## config.mk

```make
export PLATFORM = asap7
export DESIGN_NAME = frame_aligner
export DESIGN_NICKNAME = d
export VERILOG_FILES = /design/src/rtl/frame_aligner.sv
export SDC_FILE = /design/constraint.sdc
export NUM_CORES = 1
export LEC_CHECK = 0
export ABC_CLOCK_PERIOD_IN_PS = 350
export BUFFER_PORTS_ARGS = -buffer_cell BUFx2_ASAP7_75t_R
export CORE_MARGIN = 1
export CORE_UTILIZATION = 35
export CORNER = TC
export DETAILED_ROUTE_END_ITERATION = 8
export HOLD_SLACK_MARGIN = 2.0
export PLACE_DENSITY_LB_ADDON = 0.3
export SETUP_SLACK_MARGIN = 50.0
export SLEW_MARGIN = 40
export SYNTH_ARGS = -nofsm -noshare
export SYNTH_HDL_FRONTEND = slang
export SYNTH_SLANG_ARGS = --single-unit
```

## constraint.sdc

```tcl
# times in ps, capacitances in fF
create_clock -name clk -period 350 [get_ports clk]
set_clock_uncertainty 15 [all_clocks]
set_input_delay 70 -clock clk [delete_from_list [all_inputs] [get_ports clk]]
set_output_delay 70 -clock clk [all_outputs]
set_load 3 [all_outputs]
```

## src/rtl/frame_aligner.sv

```systemverilog
// frame_aligner: serial frame aligner. Hunts for SYNC_WORD bit by bit, confirms lock over
// LOCK_CNT frames, then emits payload words with a 1-cycle valid strobe. Outputs lag the last
// bit of a word by one edge. Optional sync-miss counter enabled by defining ALIGN_ERR_CNT_EN.
module frame_aligner #(
  parameter int          WORD_W    = 32,
  parameter logic [31:0] SYNC_WORD = 32'hA5C3_0F96,
  parameter int          FRAME_LEN = 8,
  parameter int          LOCK_CNT  = 3,
  parameter int          LOSS_CNT  = 2
) (
  input  logic              clk,
  input  logic              rst,
  input  logic              data_in,
  output logic [WORD_W-1:0] data_out,
  output logic              data_valid,
  output logic              frame_start,
  output logic              locked,
  output logic [15:0]       err_cnt
);

  localparam int BCW = $clog2(WORD_W);
  localparam int WCW = $clog2(FRAME_LEN);
  localparam int GCW = $clog2(LOCK_CNT + 1);
  localparam int MCW = $clog2(LOSS_CNT + 1);

  typedef enum logic [1:0] {
    HUNT   = 2'd0,
    VERIFY = 2'd1,
    LOCKED = 2'd2
  } state_t;

  state_t            state;
  logic [WORD_W-1:0] sreg;
  logic [BCW-1:0]    bit_cnt;
  logic [WCW-1:0]    word_cnt;
  logic [GCW-1:0]    good;
  logic [MCW-1:0]    miss;

  logic              sync_hit;
  logic              bit_last;
  logic              word_last;
  logic              sync_slot;
  logic [GCW-1:0]    good_nxt;
  logic [MCW-1:0]    miss_nxt;

  // sreg holds a complete word in the cycle where bit_cnt sits on its last value
  assign sync_hit  = (sreg == SYNC_WORD[WORD_W-1:0]);
  assign bit_last  = (bit_cnt == BCW'(WORD_W - 1));
  assign word_last = (word_cnt == WCW'(FRAME_LEN - 1));
  assign sync_slot = bit_last && (word_cnt == '0);
  assign good_nxt  = good + 1'b1;
  assign miss_nxt  = miss + 1'b1;

  // Shift register, bit/word framing counters and the alignment state machine
  always_ff @(posedge clk) begin
    if (rst) begin
      state       <= HUNT;
      sreg        <= '0;
      bit_cnt     <= '0;
      word_cnt    <= '0;
      good        <= '0;
      miss        <= '0;
      data_out    <= '0;
      data_valid  <= 1'b0;
      frame_start <= 1'b0;
      locked      <= 1'b0;
    end else begin
      sreg        <= {sreg[WORD_W-2:0], data_in};
      data_valid  <= 1'b0;
      frame_start <= 1'b0;
      bit_cnt     <= bit_last ? '0 : bit_cnt + 1'b1;
      if (bit_last) begin
        word_cnt <= word_last ? '0 : word_cnt + 1'b1;
      end

      unique case (state)
        HUNT: begin
          // Bit-slip search: any cycle may be the end of a sync word
          if (sync_hit) begin
            bit_cnt  <= '0;
            word_cnt <= WCW'(1);
            good     <= GCW'(1);
            miss     <= '0;
            if (LOCK_CNT == 1) begin
              state  <= LOCKED;
              locked <= 1'b1;
            end else begin
              state  <= VERIFY;
            end
          end
        end

        VERIFY: begin
          // Payload that happens to equal SYNC_WORD is ignored here: only slot 0 is checked
          if (sync_slot) begin
            if (sync_hit) begin
              good <= good_nxt;
              if (good_nxt == GCW'(LOCK_CNT)) begin
                state  <= LOCKED;
                locked <= 1'b1;
                miss   <= '0;
              end
            end else begin
              state <= HUNT;
              good  <= '0;
            end
          end
        end

        LOCKED: begin
          if (bit_last) begin
            if (word_cnt == '0) begin
              if (sync_hit) begin
                miss <= '0;
              end else if (miss_nxt == MCW'(LOSS_CNT)) begin
                state  <= HUNT;
                locked <= 1'b0;
                miss   <= '0;
                good   <= '0;
              end else begin
                // Flywheel: keep framing and emitting payload across isolated misses
                miss <= miss_nxt;
              end
            end else begin
              data_out    <= sreg;
              data_valid  <= 1'b1;
              frame_start <= (word_cnt == WCW'(1));
            end
          end
        end

        default: begin
          state  <= HUNT;
          locked <= 1'b0;
        end
      endcase
    end
  end

`ifdef ALIGN_ERR_CNT_EN
  logic miss_evt;

  // A miss only counts once framing is established (VERIFY or LOCKED)
  assign miss_evt = sync_slot && !sync_hit && (state != HUNT);

  // Saturating sync-miss counter
  always_ff @(posedge clk) begin
    if (rst) begin
      err_cnt <= '0;
    end else if (miss_evt && (err_cnt != 16'hFFFF)) begin
      err_cnt <= err_cnt + 16'd1;
    end
  end
`else
  assign err_cnt = 16'h0000;
`endif

endmodule

```

## asap7_excerpts/config.mk

```make
# Excerpt of asap7/config.mk
# The design's config.mk overrides what is set with ?=.
export DONT_USE_CELLS          = *x1p*_ASAP7* *xp*_ASAP7*
export DONT_USE_CELLS          += SDF* ICG*
export IO_PLACER_H             ?= M4
export IO_PLACER_V             ?= M5
export PLACE_DENSITY ?= 0.60
export MIN_ROUTING_LAYER       ?= M2
export MIN_CLK_ROUTING_LAYER   ?= M4
export MAX_ROUTING_LAYER       ?= M7
```

## asap7_excerpts/tech.lef

```lef
# Excerpt of asap7/lef/asap7_tech_1x_201209.lef
LAYER M1
  TYPE ROUTING ;
  DIRECTION VERTICAL ;
  PITCH 0.036 ;
  WIDTH 0.018 ;
END M1
LAYER M2
  TYPE ROUTING ;
  DIRECTION HORIZONTAL ;
  WIDTH 0.018 ;
  PITCH 0.045 0.036 ;
END M2
LAYER M3
  TYPE ROUTING ;
  DIRECTION VERTICAL ;
  PITCH 0.036 ;
  WIDTH 0.018 ;
END M3
LAYER M4
  TYPE ROUTING ;
  DIRECTION HORIZONTAL ;
  PITCH 0.048 ;
  WIDTH 0.024 ;
END M4
LAYER M5
  TYPE ROUTING ;
  DIRECTION VERTICAL ;
  PITCH 0.048 ;
  WIDTH 0.024 ;
END M5
LAYER M6
  TYPE ROUTING ;
  DIRECTION HORIZONTAL ;
  PITCH 0.064 ;
  WIDTH 0.032 ;
END M6
LAYER M7
  TYPE ROUTING ;
  DIRECTION VERTICAL ;
  PITCH 0.064 ;
  WIDTH 0.032 ;
  TYPE ROUTING ;
  DIRECTION VERTICAL ;
END M7
# Excerpt of asap7/lef/asap7sc7p5t_28_R_1x_220121a.lef
SITE asap7sc7p5t
  CLASS CORE ;
  SIZE 0.054 BY 0.270 ;
END asap7sc7p5t
```

## asap7_excerpts/setRC.tcl

```tcl
# Excerpt of asap7/setRC.tcl
# Resistance in kohm and capacitance in fF, per um of wire. Final timing uses extracted values instead.
set_layer_rc -layer M2 -resistance 4.62311E-02 -capacitance 1.84542E-01
set_layer_rc -layer M3 -resistance 3.63251E-02 -capacitance 1.53955E-01
set_layer_rc -layer M4 -resistance 2.03083E-02 -capacitance 1.89434E-01
set_layer_rc -layer M5 -resistance 1.93005E-02 -capacitance 1.71593E-01
set_layer_rc -layer M6 -resistance 1.18619E-02 -capacitance 1.76146E-01
set_layer_rc -layer M7 -resistance 1.25311E-02 -capacitance 1.47030E-01
set_wire_rc -signal -resistance 3.23151E-02 -capacitance 1.73323E-01
set_wire_rc -clock -resistance 5.13971E-02 -capacitance 1.44549E-01
```

## asap7_excerpts/cells.lib

```liberty
/* An excerpt, not the whole library; the values are those that the flow read. It holds, for a
   selection of cell families, the type with the most total area after synthesis (run 1). Some cells
   of the worst setup path after synthesis (run 1) are included. Delay tables are given for some
   arcs of that path, cut to the rows and columns near its slews and loads. Further tables are
   examples, with their first few index points only. All files have the units and conditions of the
   first. Everything else is left out. */
/* asap7/lib/NLDM/asap7sc7p5t_INVBUF_RVT_TT_nldm_220122.lib.gz */
library (asap7sc7p5t_INVBUF_RVT_TT_nldm_211120) {
  delay_model : table_lookup;
  capacitive_load_unit (1,ff);
  leakage_power_unit : "1pW";
  time_unit : "1ps";
  voltage_unit : "1V";
  nom_temperature : 25;
  nom_voltage : 0.7;
  operating_conditions (PVT_0P7V_25C) {
    process : 1;
    temperature : 25;
    voltage : 0.7;
  }
  lu_table_template (delay_template_7x7_x1) {
    variable_1 : input_net_transition;
    variable_2 : total_output_net_capacitance;
  }
  cell (BUFx6f_ASAP7_75t_R) {
    area : 0.1458;
    pin (Y) {
      direction : output;
      function : "A";
      max_capacitance : 184.32;
      timing () {
        related_pin : "A";
        timing_sense : positive_unate;
        timing_type : combinational;
        cell_rise (delay_template_7x7_x1) {
          index_1 ("20, 40");
          index_2 ("5.76, 11.52");
          values ( \
            "22.1322, 26.3731", \
            "27.1907, 31.4782" \
          );
        }
      }
    }
    pin (A) {
      direction : input;
      capacitance : 1.20287;
      rise_capacitance : 1.20169;
      fall_capacitance : 1.20287;
    }
  }
}
/* asap7/lib/NLDM/asap7sc7p5t_OA_RVT_TT_nldm_211120.lib.gz */
library (asap7sc7p5t_OA_RVT_TT_nldm_211120) {
  lu_table_template (delay_template_7x7_x1) {
    variable_1 : input_net_transition;
    variable_2 : total_output_net_capacitance;
  }
  cell (OA211x2_ASAP7_75t_R) {
    area : 0.11664;
    leakage_power () {
      value : 158.446;
    }
    pin (Y) {
      direction : output;
      function : "(A1 * B * C) + (A2 * B * C)";
      max_capacitance : 92.16;
    }
    pin (A1) {
      direction : input;
      capacitance : 0.488092;
      rise_capacitance : 0.483123;
      fall_capacitance : 0.488092;
    }
    pin (A2) {
      direction : input;
      capacitance : 0.516908;
      rise_capacitance : 0.516651;
      fall_capacitance : 0.516908;
    }
    pin (B) {
      direction : input;
      capacitance : 0.393812;
      rise_capacitance : 0.393812;
      fall_capacitance : 0.387549;
    }
    pin (C) {
      direction : input;
      capacitance : 0.404454;
      rise_capacitance : 0.404454;
      fall_capacitance : 0.395856;
    }
  }
  cell (OA21x2_ASAP7_75t_R) {
    area : 0.10206;
    pin (Y) {
      direction : output;
      function : "(A1 * B) + (A2 * B)";
      max_capacitance : 92.16;
      timing () {
        related_pin : "A2";
        timing_sense : positive_unate;
        timing_type : combinational;
        cell_rise (delay_template_7x7_x1) {
          index_1 ("10, 20");
          index_2 ("1.44, 2.88");
          values ( \
            "21.9589, 25.6327", \
            "25.0815, 28.7889" \
          );
        }
      }
    }
    pin (A1) {
      direction : input;
      capacitance : 0.554684;
      rise_capacitance : 0.547145;
      fall_capacitance : 0.554684;
    }
    pin (A2) {
      direction : input;
      capacitance : 0.584891;
      rise_capacitance : 0.583924;
      fall_capacitance : 0.584891;
    }
    pin (B) {
      direction : input;
      capacitance : 0.572654;
      rise_capacitance : 0.572654;
      fall_capacitance : 0.565111;
    }
  }
}
/* asap7/lib/NLDM/asap7sc7p5t_SEQ_RVT_TT_nldm_220123.lib */
library (asap7sc7p5t_SEQ_RVT_TT_nldm_220123) {
  lu_table_template (delay_template_7x7) {
    variable_1 : input_net_transition;
    variable_2 : total_output_net_capacitance;
  }
  power_lut_template (passive_power_template_7x1) {
    variable_1 : input_transition_time;
  }
  cell (DFFHQNx1_ASAP7_75t_R) {
    area : 0.2916;
    leakage_power () {
      value : 229.737;
    }
    pin (QN) {
      direction : output;
      function : "IQN";
      max_capacitance : 46.08;
      timing () {
        related_pin : "CLK";
        timing_sense : non_unate;
        timing_type : rising_edge;
        cell_rise (delay_template_7x7) {
          index_1 ("5, 10");
          index_2 ("1.44, 2.88, 5.76");
          values ( \
            "51.7585, 59.6949, 73.0025", \
            "53.4897, 61.4278, 74.7336" \
          );
        }
      }
    }
    pin (CLK) {
      direction : input;
      capacitance : 0.474736;
      rise_capacitance : 0.474467;
      fall_capacitance : 0.474736;
      internal_power () {
        when : "(!D * !QN)";
        fall_power (passive_power_template_7x1) {
          index_1 ("5, 10");
          values ( \
            "0.573837, 0.570405" \
          );
        }
      }
    }
    pin (D) {
      direction : input;
      capacitance : 0.558822;
      rise_capacitance : 0.558822;
      fall_capacitance : 0.555706;
    }
    ff (IQN,IQNN) {
      clocked_on : "CLK";
      next_state : "!D";
    }
  }
}
/* asap7/lib/NLDM/asap7sc7p5t_SIMPLE_RVT_TT_nldm_211120.lib.gz */
library (asap7sc7p5t_SIMPLE_RVT_TT_nldm_211120) {
  lu_table_template (delay_template_7x7_x1) {
    variable_1 : input_net_transition;
    variable_2 : total_output_net_capacitance;
  }
  cell (AND4x2_ASAP7_75t_R) {
    area : 0.11664;
    pin (Y) {
      direction : output;
      function : "(A * B * C * D)";
      max_capacitance : 92.16;
      timing () {
        related_pin : "A";
        timing_sense : positive_unate;
        timing_type : combinational;
        cell_rise (delay_template_7x7_x1) {
          index_1 ("5, 10, 20");
          index_2 ("2.88, 5.76");
          values ( \
            "37.4793, 45.1791", \
            "38.5448, 46.2172", \
            "41.0881, 48.7521" \
          );
        }
      }
    }
    pin (A) {
      direction : input;
      capacitance : 0.594102;
      rise_capacitance : 0.593134;
      fall_capacitance : 0.594102;
    }
    pin (B) {
      direction : input;
      capacitance : 0.551155;
      rise_capacitance : 0.551155;
      fall_capacitance : 0.540222;
    }
    pin (C) {
      direction : input;
      capacitance : 0.548683;
      rise_capacitance : 0.548683;
      fall_capacitance : 0.536434;
    }
    pin (D) {
      direction : input;
      capacitance : 0.565816;
      rise_capacitance : 0.565816;
      fall_capacitance : 0.553128;
    }
  }
  cell (NAND2x1_ASAP7_75t_R) {
    area : 0.08748;
    leakage_power () {
      value : 91.2355;
    }
    pin (Y) {
      direction : output;
      function : "(!A) + (!B)";
      max_capacitance : 46.08;
    }
    pin (A) {
      direction : input;
      capacitance : 0.990183;
      rise_capacitance : 0.990183;
      fall_capacitance : 0.953971;
    }
    pin (B) {
      direction : input;
      capacitance : 0.990331;
      rise_capacitance : 0.988843;
      fall_capacitance : 0.990331;
    }
  }
  cell (NOR2x1_ASAP7_75t_R) {
    area : 0.08748;
    leakage_power () {
      value : 82.0628;
    }
    pin (Y) {
      direction : output;
      function : "(!A * !B)";
      max_capacitance : 46.08;
    }
    pin (A) {
      direction : input;
      capacitance : 1.00136;
      rise_capacitance : 0.963743;
      fall_capacitance : 1.00136;
    }
    pin (B) {
      direction : input;
      capacitance : 1.01718;
      rise_capacitance : 1.01718;
      fall_capacitance : 1.01471;
    }
  }
}
```

-- After elaboration in Yosys (flattened, before gate mapping)
Cells that the tools add are included.
- flip-flop bits (word level): 81
- bits of input ports: 3
- output and inout port bits: 51
- word-level logic and storage cells: 83
- add/subtract/negate cells: 4
- eq/ne operators: 17
- mux-type cells: 37
- bitwise gates (word level): 4
- reduce and logical (&&, ||, !) cells: 11
- operators by type and width (cell ; count):
    $mux W2 ; 18
    $eq A32 B32 Y1 const B ; 1
    $reduce_and A7 Y1 ; 3
    $pmux W2 S3 ; 3
    $ne A2 B2 Y1 const B ; 8
    $mux W5 ; 3
    $mux W3 ; 4
    $mux W1 ; 8
    $reduce_and A8 Y1 ; 1
    $eq A2 B2 Y1 const B ; 3
    $add A5 B1 Y5 const B ; 1
    $eq A5 B5 Y1 const B ; 1
    $add A2 B1 Y2 const B ; 2
    $not A1 Y1 ; 4
    $reduce_or A4 Y1 ; 1
    $add A3 B1 Y3 const B ; 1
    $eq A3 B1 Y1 const B ; 1
    $eq A3 B3 Y1 const B ; 1
    $logic_not A3 Y1 ; 1
    $ne A3 B3 Y1 const B ; 1
    $pmux W1 S3 ; 1
    $reduce_and A3 Y1 ; 1
    $reduce_bool A3 Y1 ; 1
    $reduce_or A3 Y1 ; 1
    other kinds (3) ; 3

-- Logic depth before layout (Yosys ltp)
Gate-level depths: netlist (run 1).
- word-level depth: 7
- mapped depth: 8
- mapped depth without buffers: 7

-- Least setup slack after synthesis (run 1)
OpenSTA, ideal clock, no wires.
- path kind: reg-to-reg
- from: reg sreg[19]
- to: reg locked
- setup time: 17.8 ps
- data arrival time: 272.5 ps
- required time: 317.2 ps
- setup slack: 44.7 ps
- cell stages (with the launch flop): 9
- path buffers: 1
- period minus slack after synthesis: 305.3 ps
- cells stage by stage: DFFHQNx1 -> AND4x1 -> AND4x1 -> AND3x1 -> AND4x2 -> BUFx6f -> AND3x1 -> OA21x2 -> OA21x2
- word-level cells in the longest chain between the ends: 3
- elaborated cells on any way between the ends: 4
- classes of those cells: 3 x eq/ne; 1 x reduce/logical
- ends and longest elaborated chain (what ; line ; text):
    from (decl) ; 33 ; logic [WORD_W-1:0] sreg;
    from (signal assigned) ; 68 ; sreg <= {sreg[WORD_W-2:0], data_in};
    $eq A32 B32 Y1 * ; 47 ; assign sync_hit = (sreg == SYNC_WORD[WORD_W-1:0]);
    $ne A2 B2 Y1 (no line) ; n/a ;
    $reduce_and A8 Y1 (no line) * ; n/a ;
    to (signal assigned) ; 66 ; locked <= 1'b0;
    to (signal assigned) ; 86 ; locked <= 1'b1;
    to (signal assigned) ; 100 ; locked <= 1'b1;
    to (decl) ; 17 ; output logic locked,
Mark *: on every way between the ends. The rest lies on a longest branch, timed or not.
A chain may end at the register's enable or synchronous reset.

-- Final worst setup path (run 1)
- from: reg sreg[21]
- to: reg state[1]
- word-level cells in the longest chain between the ends: 4
- elaborated cells on any way between the ends: 8
- classes of those cells: 4 x eq/ne; 3 x mux; 1 x reduce/logical
- ends and longest elaborated chain (what ; line ; text):
    $eq A32 B32 Y1 * ; 47 ;
    $mux W2 ; 96 ; if (sync_hit) begin
    $mux W2 ; 95 ; if (sync_slot) begin
    $pmux W2 S3 ; 76 ; unique case (state)
    to (signal assigned) ; 85 ; state <= LOCKED;
    to (signal assigned) ; 99 ; state <= LOCKED;
    to (signal assigned) ; 104 ; state <= HUNT;
    to (decl) ; 32 ; state_t state;
Mark *: on every way between the ends. The rest lies on a longest branch, timed or not. The select of a mux whose other input is x is not followed.

-- Cells and area after synthesis (run 1), for the excerpt's cell types
- cells by type (cell type ; count ; area (um2)):
    DFFHQNx1 ; 81 ; 23.620
    OA211x2 ; 35 ; 4.082
    NAND2x1 ; 39 ; 3.412
    NOR2x1 ; 35 ; 3.062
    OA21x2 ; 7 ; 0.714
    AND4x2 ; 4 ; 0.467
    BUFx6f ; 2 ; 0.292
    types not in the excerpt (21) ; 145 ; 10.862
    all cells ; 348 ; 46.510

-- Worst setup path after synthesis (run 1), arc by arc
OpenSTA, ideal clock, no wires.
- path kind: reg-to-reg
- launch clock arrival: 0.0 ps
- arc by arc (cell type ; arc ; transitions ; input slew (ps) ; load capacitance (fF) ; cell delay (ps) ; output arrival (ps)):
    DFFHQNx1 ; CLK -> QN ; rise -> rise ; 0.0 ; 2.51 ; 55.9 ; 55.9
    AND4x1 ; B -> Y ; rise -> rise ; 34.0 ; 0.57 ; 33.4 ; 89.3
    AND4x1 ; D -> Y ; rise -> rise ; 13.8 ; 0.55 ; 30.1 ; 119.4
    AND3x1 ; C -> Y ; rise -> rise ; 13.6 ; 0.59 ; 24.3 ; 143.7
    AND4x2 ; A -> Y ; rise -> rise ; 11.8 ; 3.36 ; 40.3 ; 184.0
    BUFx6f ; A -> Y ; rise -> rise ; 25.5 ; 6.90 ; 24.4 ; 208.4
    AND3x1 ; A -> Y ; rise -> rise ; 14.8 ; 0.58 ; 23.8 ; 232.2
    OA21x2 ; A2 -> Y ; rise -> rise ; 11.8 ; 0.55 ; 20.2 ; 252.4
    OA21x2 ; A1 -> Y ; rise -> rise ; 9.1 ; 0.56 ; 20.0 ; 272.5
- data arrival time: 272.5 ps
- required time: 317.2 ps
- setup slack: 44.7 ps

==> results of run 1 <==
-- repair_timing --
| item | in CTS | in global routing |
|---|---|---|
| setup endpoints to repair | 47 | 41 |
| pin swaps | 2 | 1 |
| cloned | 1 | 1 |
| setup buffers | 9 | 3 |
| gates resized for setup | 1 | 3 |
-- cell usage in the layout, fill, tap and decap left out, types with 3 or more instances in the layout --
cell / n
BUFx10: 3
AND2x2: 5
TIELOx1: 16
OA21x2: 7
AO21x1: 3
BUFx2: 38
AND4x2: 6
NAND2x1: 39
NOR2x1: 34
AND3x1: 10
OR4x1: 3
INVx1: 56
BUFx4: 10
OAI21x1: 5
OR3x1: 8
OA211x2: 35
BUFx3: 18
DFFHQNx1: 81
AND4x1: 7
-- final cells by class --
type	count	area (um^2)
clock buffers	14	2.04
clock inverters	2	0.146
fillers	686	75.9
inverters	56	2.45
multi-input cells	177	17.9
flip-flops and latches	81	23.6
well taps	84	2.45
tie cells	16	0.700
repair buffers	57	4.61
-- per-layer routing --
layer / track usage / up-vias
M4: 0.0252 / 41
M2: 0.118 / 1513
M6: 0 / 0
M5: 0.0265 / 0
M3: 0.0894 / 141
M1: - / 1186
M7: 0 / -
-- final timing paths --
kind	cells past startpoint	slack, ps	end
min reg2reg	1	41	sreg[23]
max	7	45	state[1]
max reg2reg	7	45	state[1]
min	2	9	sreg[0]
-- critical path, delay by kind of cell (launching register included) --
| kind | cells | cell delay [ps] |
|---|---|---|
| simple gates | 5 | 171 |
| buf+inv | 1 | 24 |
| flops | 1 | 63 |
| compound gates | 1 | 21 |
-- cells by family after synthesis --
family                 synth area share
buffers and inverters             0.111
AO/OA/AOI/OAI                     0.139
XOR/XNOR                         0.0138
AND/OR/NAND/NOR                   0.227
flip-flops                        0.508
other                          0.000940
-- state kept, by name, indices dropped and copies added (netlist names) --
signal,flops
frame_start,1
good,2
sreg,32
bit_cnt,5
data_out,32
locked,1
state,2
miss,2
word_cnt,3
data_valid,1
-- where the power goes --
part	internal [W]	total [W]	switching [W]
Sequential	0.000274	0.000275	0.00000109
Clock	0.000115	0.000209	0.0000934
Combinational	0.00000395	0.0000143	0.0000103
-- through the flow --
step | setup slack [ps] | instance area, um^2 | total power (W) | util
4_1_cts | 41.9 | 53.5 | 0.000501 | 0.412
6_report | 44.7 | 53.9 | 0.000498 | 0.415
5_1_grt | 37.3 | 53.9 | 0.000511 | 0.415
3_5_place_dp | 27.6 | 50.3 | 0.000299 | 0.388
3_3_place_gp | 31.9 | 50.3 | 0.000299 | 0.388
2_1_floorplan | 46.8 | 47.2 | 0.000301 | -
==> metrics.txt, run 1 <==
average routed wire per standard cell 1.56 um; RR Startpoint sreg[21]; highest layer used for signal routing M5; top-count cell post-synth DFFHQNx1; Final Max Slew Viols 0; setup_tns 0 ps; Max-slew headroom 0.634; Final GP Congestion 0.559; CTS tree built; final-report hold violation count 0; # IOs 54; clock buffer depth 2; unrepaired setup endpoints after global routing true; total CTS buffers 9; Synth Cell Area 46.5 um^2; Core Footprint 130 um^2; I/O Buffers 37; Avg Cell Area, Syn 0.134 um^2; Final Routed Wirelength 758 um; H-Tree Depth 3; first-pass GRT wire length 1200 um; Primary FF master, synth DFFHQNx1; Final period util 0.872; CTS sink cnt 81; outcome finished, final reports clean; largest net degree at the start of global routing 49; cts hold-fix bufs 0; drt drc 0; dpl hpwl 503 um; initial core utilization 0.358; DRT M2 WL 333 um; highest clock rate 3280 MHz; Post-Syn Instances 348; peak per-stage delay on the critical path 63 ps; top cell type's share of synthesized area 0.508; final cell count without fillers 487; DIE AREA 183 um^2; CP max FO 5; drt initial violations 38; fin nets 401; Worst Path Arrival 343 ps; #FFs+latches synth 81; Final Setup Violations 0; number of global-route vias before repair 2,613; maximum vdd drop 3.36 mV; Final Critical Period 305 ps; crit-path cells AND4x1, AND4x1, AND3x1, AND4x2, BUFx3, AND4x2, OA21x2; asr flop ratio synth 0; vias per cell 5.92; M4 WL 60 um; synth unique cells 28; Hold/Removal Path Class in -> reg; crit path launch sreg[21]; LEAKAGE 53.4 nW; worst slew pin tran 117 ps; Area contributors post-synth DFFHQNx1, OA211x2, NAND2x1; max cap viols 0; clock latency on the worst-skew pair 64 ps; ratio of cells with drive above 1 in the final layout 0.340; remaining global-route overflow 0; Synth warnings 1; kind of critical path reg -> reg; Setup crit end kind register; root buffer cell BUFx4; Via Count 2,881; Final ANT Viol Nets 0; Synth area leader DFFHQNx1; DP Cell Count 457; GRT Total Usage 0.0522; Die H 13.5 um; DRT Pass-1 Iters 4; power density over the cells 9240 nW/um^2; Critical Path RT 388 ps; Hold Crit Start data_in; critical path startpoint category register; CP max-delay cell DFFHQNx1; placement row count 42; Ant. Diodes 0; Area growth, synth to finish 15.8%; chip width 13.5 um; Clk pin slew, worst setup/hold paths 23 ps; top cells by count, synth DFFHQNx1, INVx1, NAND2x1; sequential area share after synthesis 0.508; WL M3 331 um; worst hold margin 8.96 ps
No activity file was read; power rests on OpenSTA's default activity.
==> run 2, diff against run 1 <==
MAX_ROUTING_LAYER = M5   (was default)
==> run 2 against run 1 <==
Effect of this change:
- via count down 1.4%
- sequential share of layout area fell by 0.21 points
- clock power up 2%
- cell count increased by 0.21%
- clock-buffer cell count increased by 1
- design area up 0.49%
- combinational power is 4% higher
- largest power group unchanged
==> metrics.txt, run 2 (synthesis results as in run 1) <==
clock buffer depth 2 (unchanged); Final ANT Viol Nets 0 (unchanged); chip width 13.5 um (unchanged); most common cell after layout, fill and taps aside DFFHQNx1; highest clock rate 3280 MHz (+0.11%); Final Setup Violations 0 (unchanged); post-route cell area 54.1 um^2 (+0.49%); worst slew pin tran 87.7 ps (-29.5 ps); CP max FO 5 (unchanged); initial core utilization 0.358 (unchanged); crit-path cells AND4x1, AND4x1, AND3x1, AND4x2, BUFx3, OAI21x1, OR3x1, AO21x1; ratio of cells with drive above 1 in the final layout 0.344 (+0.00411); Final Critical Period 305 ps (-0.336 ps); Final Routed Wirelength 765 um (+0.92%); placement row count 42 (unchanged); Clk pin slew, worst setup/hold paths 25 ps (about the same); Top Registers data_out (32), sreg (32), bit_cnt (5); Via Count 2,840 (-1.4%); H-Tree Depth 3 (unchanged); max cap viols 0 (unchanged); DRT Pass-1 Iters 4 (unchanged); LEAKAGE 53.9 nW (+1.0%); peak per-stage delay on the critical path 58 ps (-5 ps); unrepaired setup endpoints after global routing true; clock latency on the worst-skew pair 64 ps (about the same); most frequent cells in the layout DFFHQNx1, INVx1, NAND2x1; crit-path most repeated cell AND4x1; drt drc 0 (unchanged); critical path startpoint category register; remaining global-route overflow 0 (unchanged); drt initial violations 53 (+39%); # IOs 54 (unchanged); Max-slew headroom 0.726 (+0.0923); Die H 13.5 um (unchanged); DIE AREA 183 um^2 (unchanged); Final Max Slew Viols 0 (unchanged); Final period util 0.871 (-0.000961); Hold/Removal Path Class in -> reg; Ant. Diodes 0 (unchanged); outcome finished, final reports clean; kind of critical path reg -> reg; Setup crit end good[1]; GRT Total Usage 0.0693 (+0.0171); M4 WL 51 um (-15%); worst reg-to-reg setup slack 45 ps (about the same); Core Footprint 130 um^2 (unchanged); I/O Buffers 37 (unchanged); CTS tree built; CTS sink cnt 81 (unchanged); Area growth, synth to finish 16.4%; CP max-delay cell DFFHQNx1; worst hold margin 9.38 ps (+0.426 ps); total CTS buffers 9 (unchanged); WL M3 339 um (+2.4%); R2R depth 8 (+1); power density over the cells 9300 nW/um^2 (+0.71%); Final GP Congestion 0.572 (+2.4%); Setup crit end kind register; fin nets 402 (+0.25%); root buffer cell BUFx4; largest net degree at the start of global routing 37 (-24%); first-pass GRT wire length 1230 um (+2.2%); number of global-route vias before repair 2,733 (+4.6%); Critical Path RT 396 ps (+8 ps); RR Startpoint sreg[19]; vias per cell 5.82 (-1.6%); DRT M2 WL 334 um (+0.30%); R2R Path End good[1]; Worst Path Arrival 351 ps (+8 ps); crit path launch sreg[19]; average routed wire per standard cell 1.57 um (+0.72%); dpl hpwl 502 um (-0.30%); maximum vdd drop 2.50 mV (-25%); Power, Total 0.000504 W (+1.2%); final-report hold violation count 0 (unchanged); setup_tns 0 ps (unchanged); placed inst area 50.4 um^2 (+0.12%)
-- run 2: layout make-up --
| cell class | count | area [um^2] |
|---|---|---|
| flip-flops and latches | 81 | 23.6 |
| well taps | 84 | 2.45 |
| fillers | 652 | 75.7 |
| multi-input cells | 177 | 17.9 |
| tie cells | 16 | 0.700 |
| inverters | 56 | 2.45 |
| repair buffers | 58 | 4.78 |
| clock inverters | 1 | 0.102 |
| clock buffers | 15 | 2.16 |
-- run 2: through the flow --
| step | setup WS (ps) | cells | util |
|---|---|---|---|
| after floorplan | 46.8 | 363 | - |
| after global placement | 29.1 | 457 | 0.388 |
| after detailed placement | 25.6 | 457 | 0.388 |
| after CTS | 48.4 | 484 | 0.414 |
| after global routing | 39.1 | 488 | 0.417 |
| final | 45.0 | 488 | 0.417 |
-- run 2: where the power goes --
group          leakage, nW  switching (W)  internal (W)
logic                 33.1      0.0000105    0.00000437
clock network         3.04      0.0000941      0.000120
registers             17.7     0.00000107      0.000274
-- run 2: worst min-delay path by stage --
stage,end,from,depth (start not counted),slack [ps]
2_1_floorplan,miss[1],miss[1],1,40
3_3_place_gp,miss[1],miss[1],1,42
3_5_place_dp,miss[1],miss[1],1,42
4_1_cts,sreg[0],data_in,2,7
5_1_grt,sreg[0],data_in,2,6
6_report,sreg[0],data_in,2,9
-- run 2: timing repair --
action | 4_1_cts | 5_1_grt
setup endpoints to repair | 47 | 45
hold buffers | 0 | 0
pin swaps | 2 | 6
cloned | 2 | 0
setup buffers | 9 | 4
endpoints found under the hold margin | 0 | 0
resized for setup | 4 | 1
-- run 2: worst max-delay path: cells and delay by family, from the launching register on --
kind,cells,cell delay (ps)
buf+inv,1,26
compound gates,2,30
flops,1,58
simple gates,5,172
-- run 2: per-layer routing --
metal  track usage  vias to the layer above  share of wire
M7               -                        -              0
M6               -                        0              0
M5          0.0307                        0          0.052
M4          0.0181                       48          0.067
M3          0.0932                      131           0.44
M2           0.122                     1473           0.44
M1               -                     1188              -
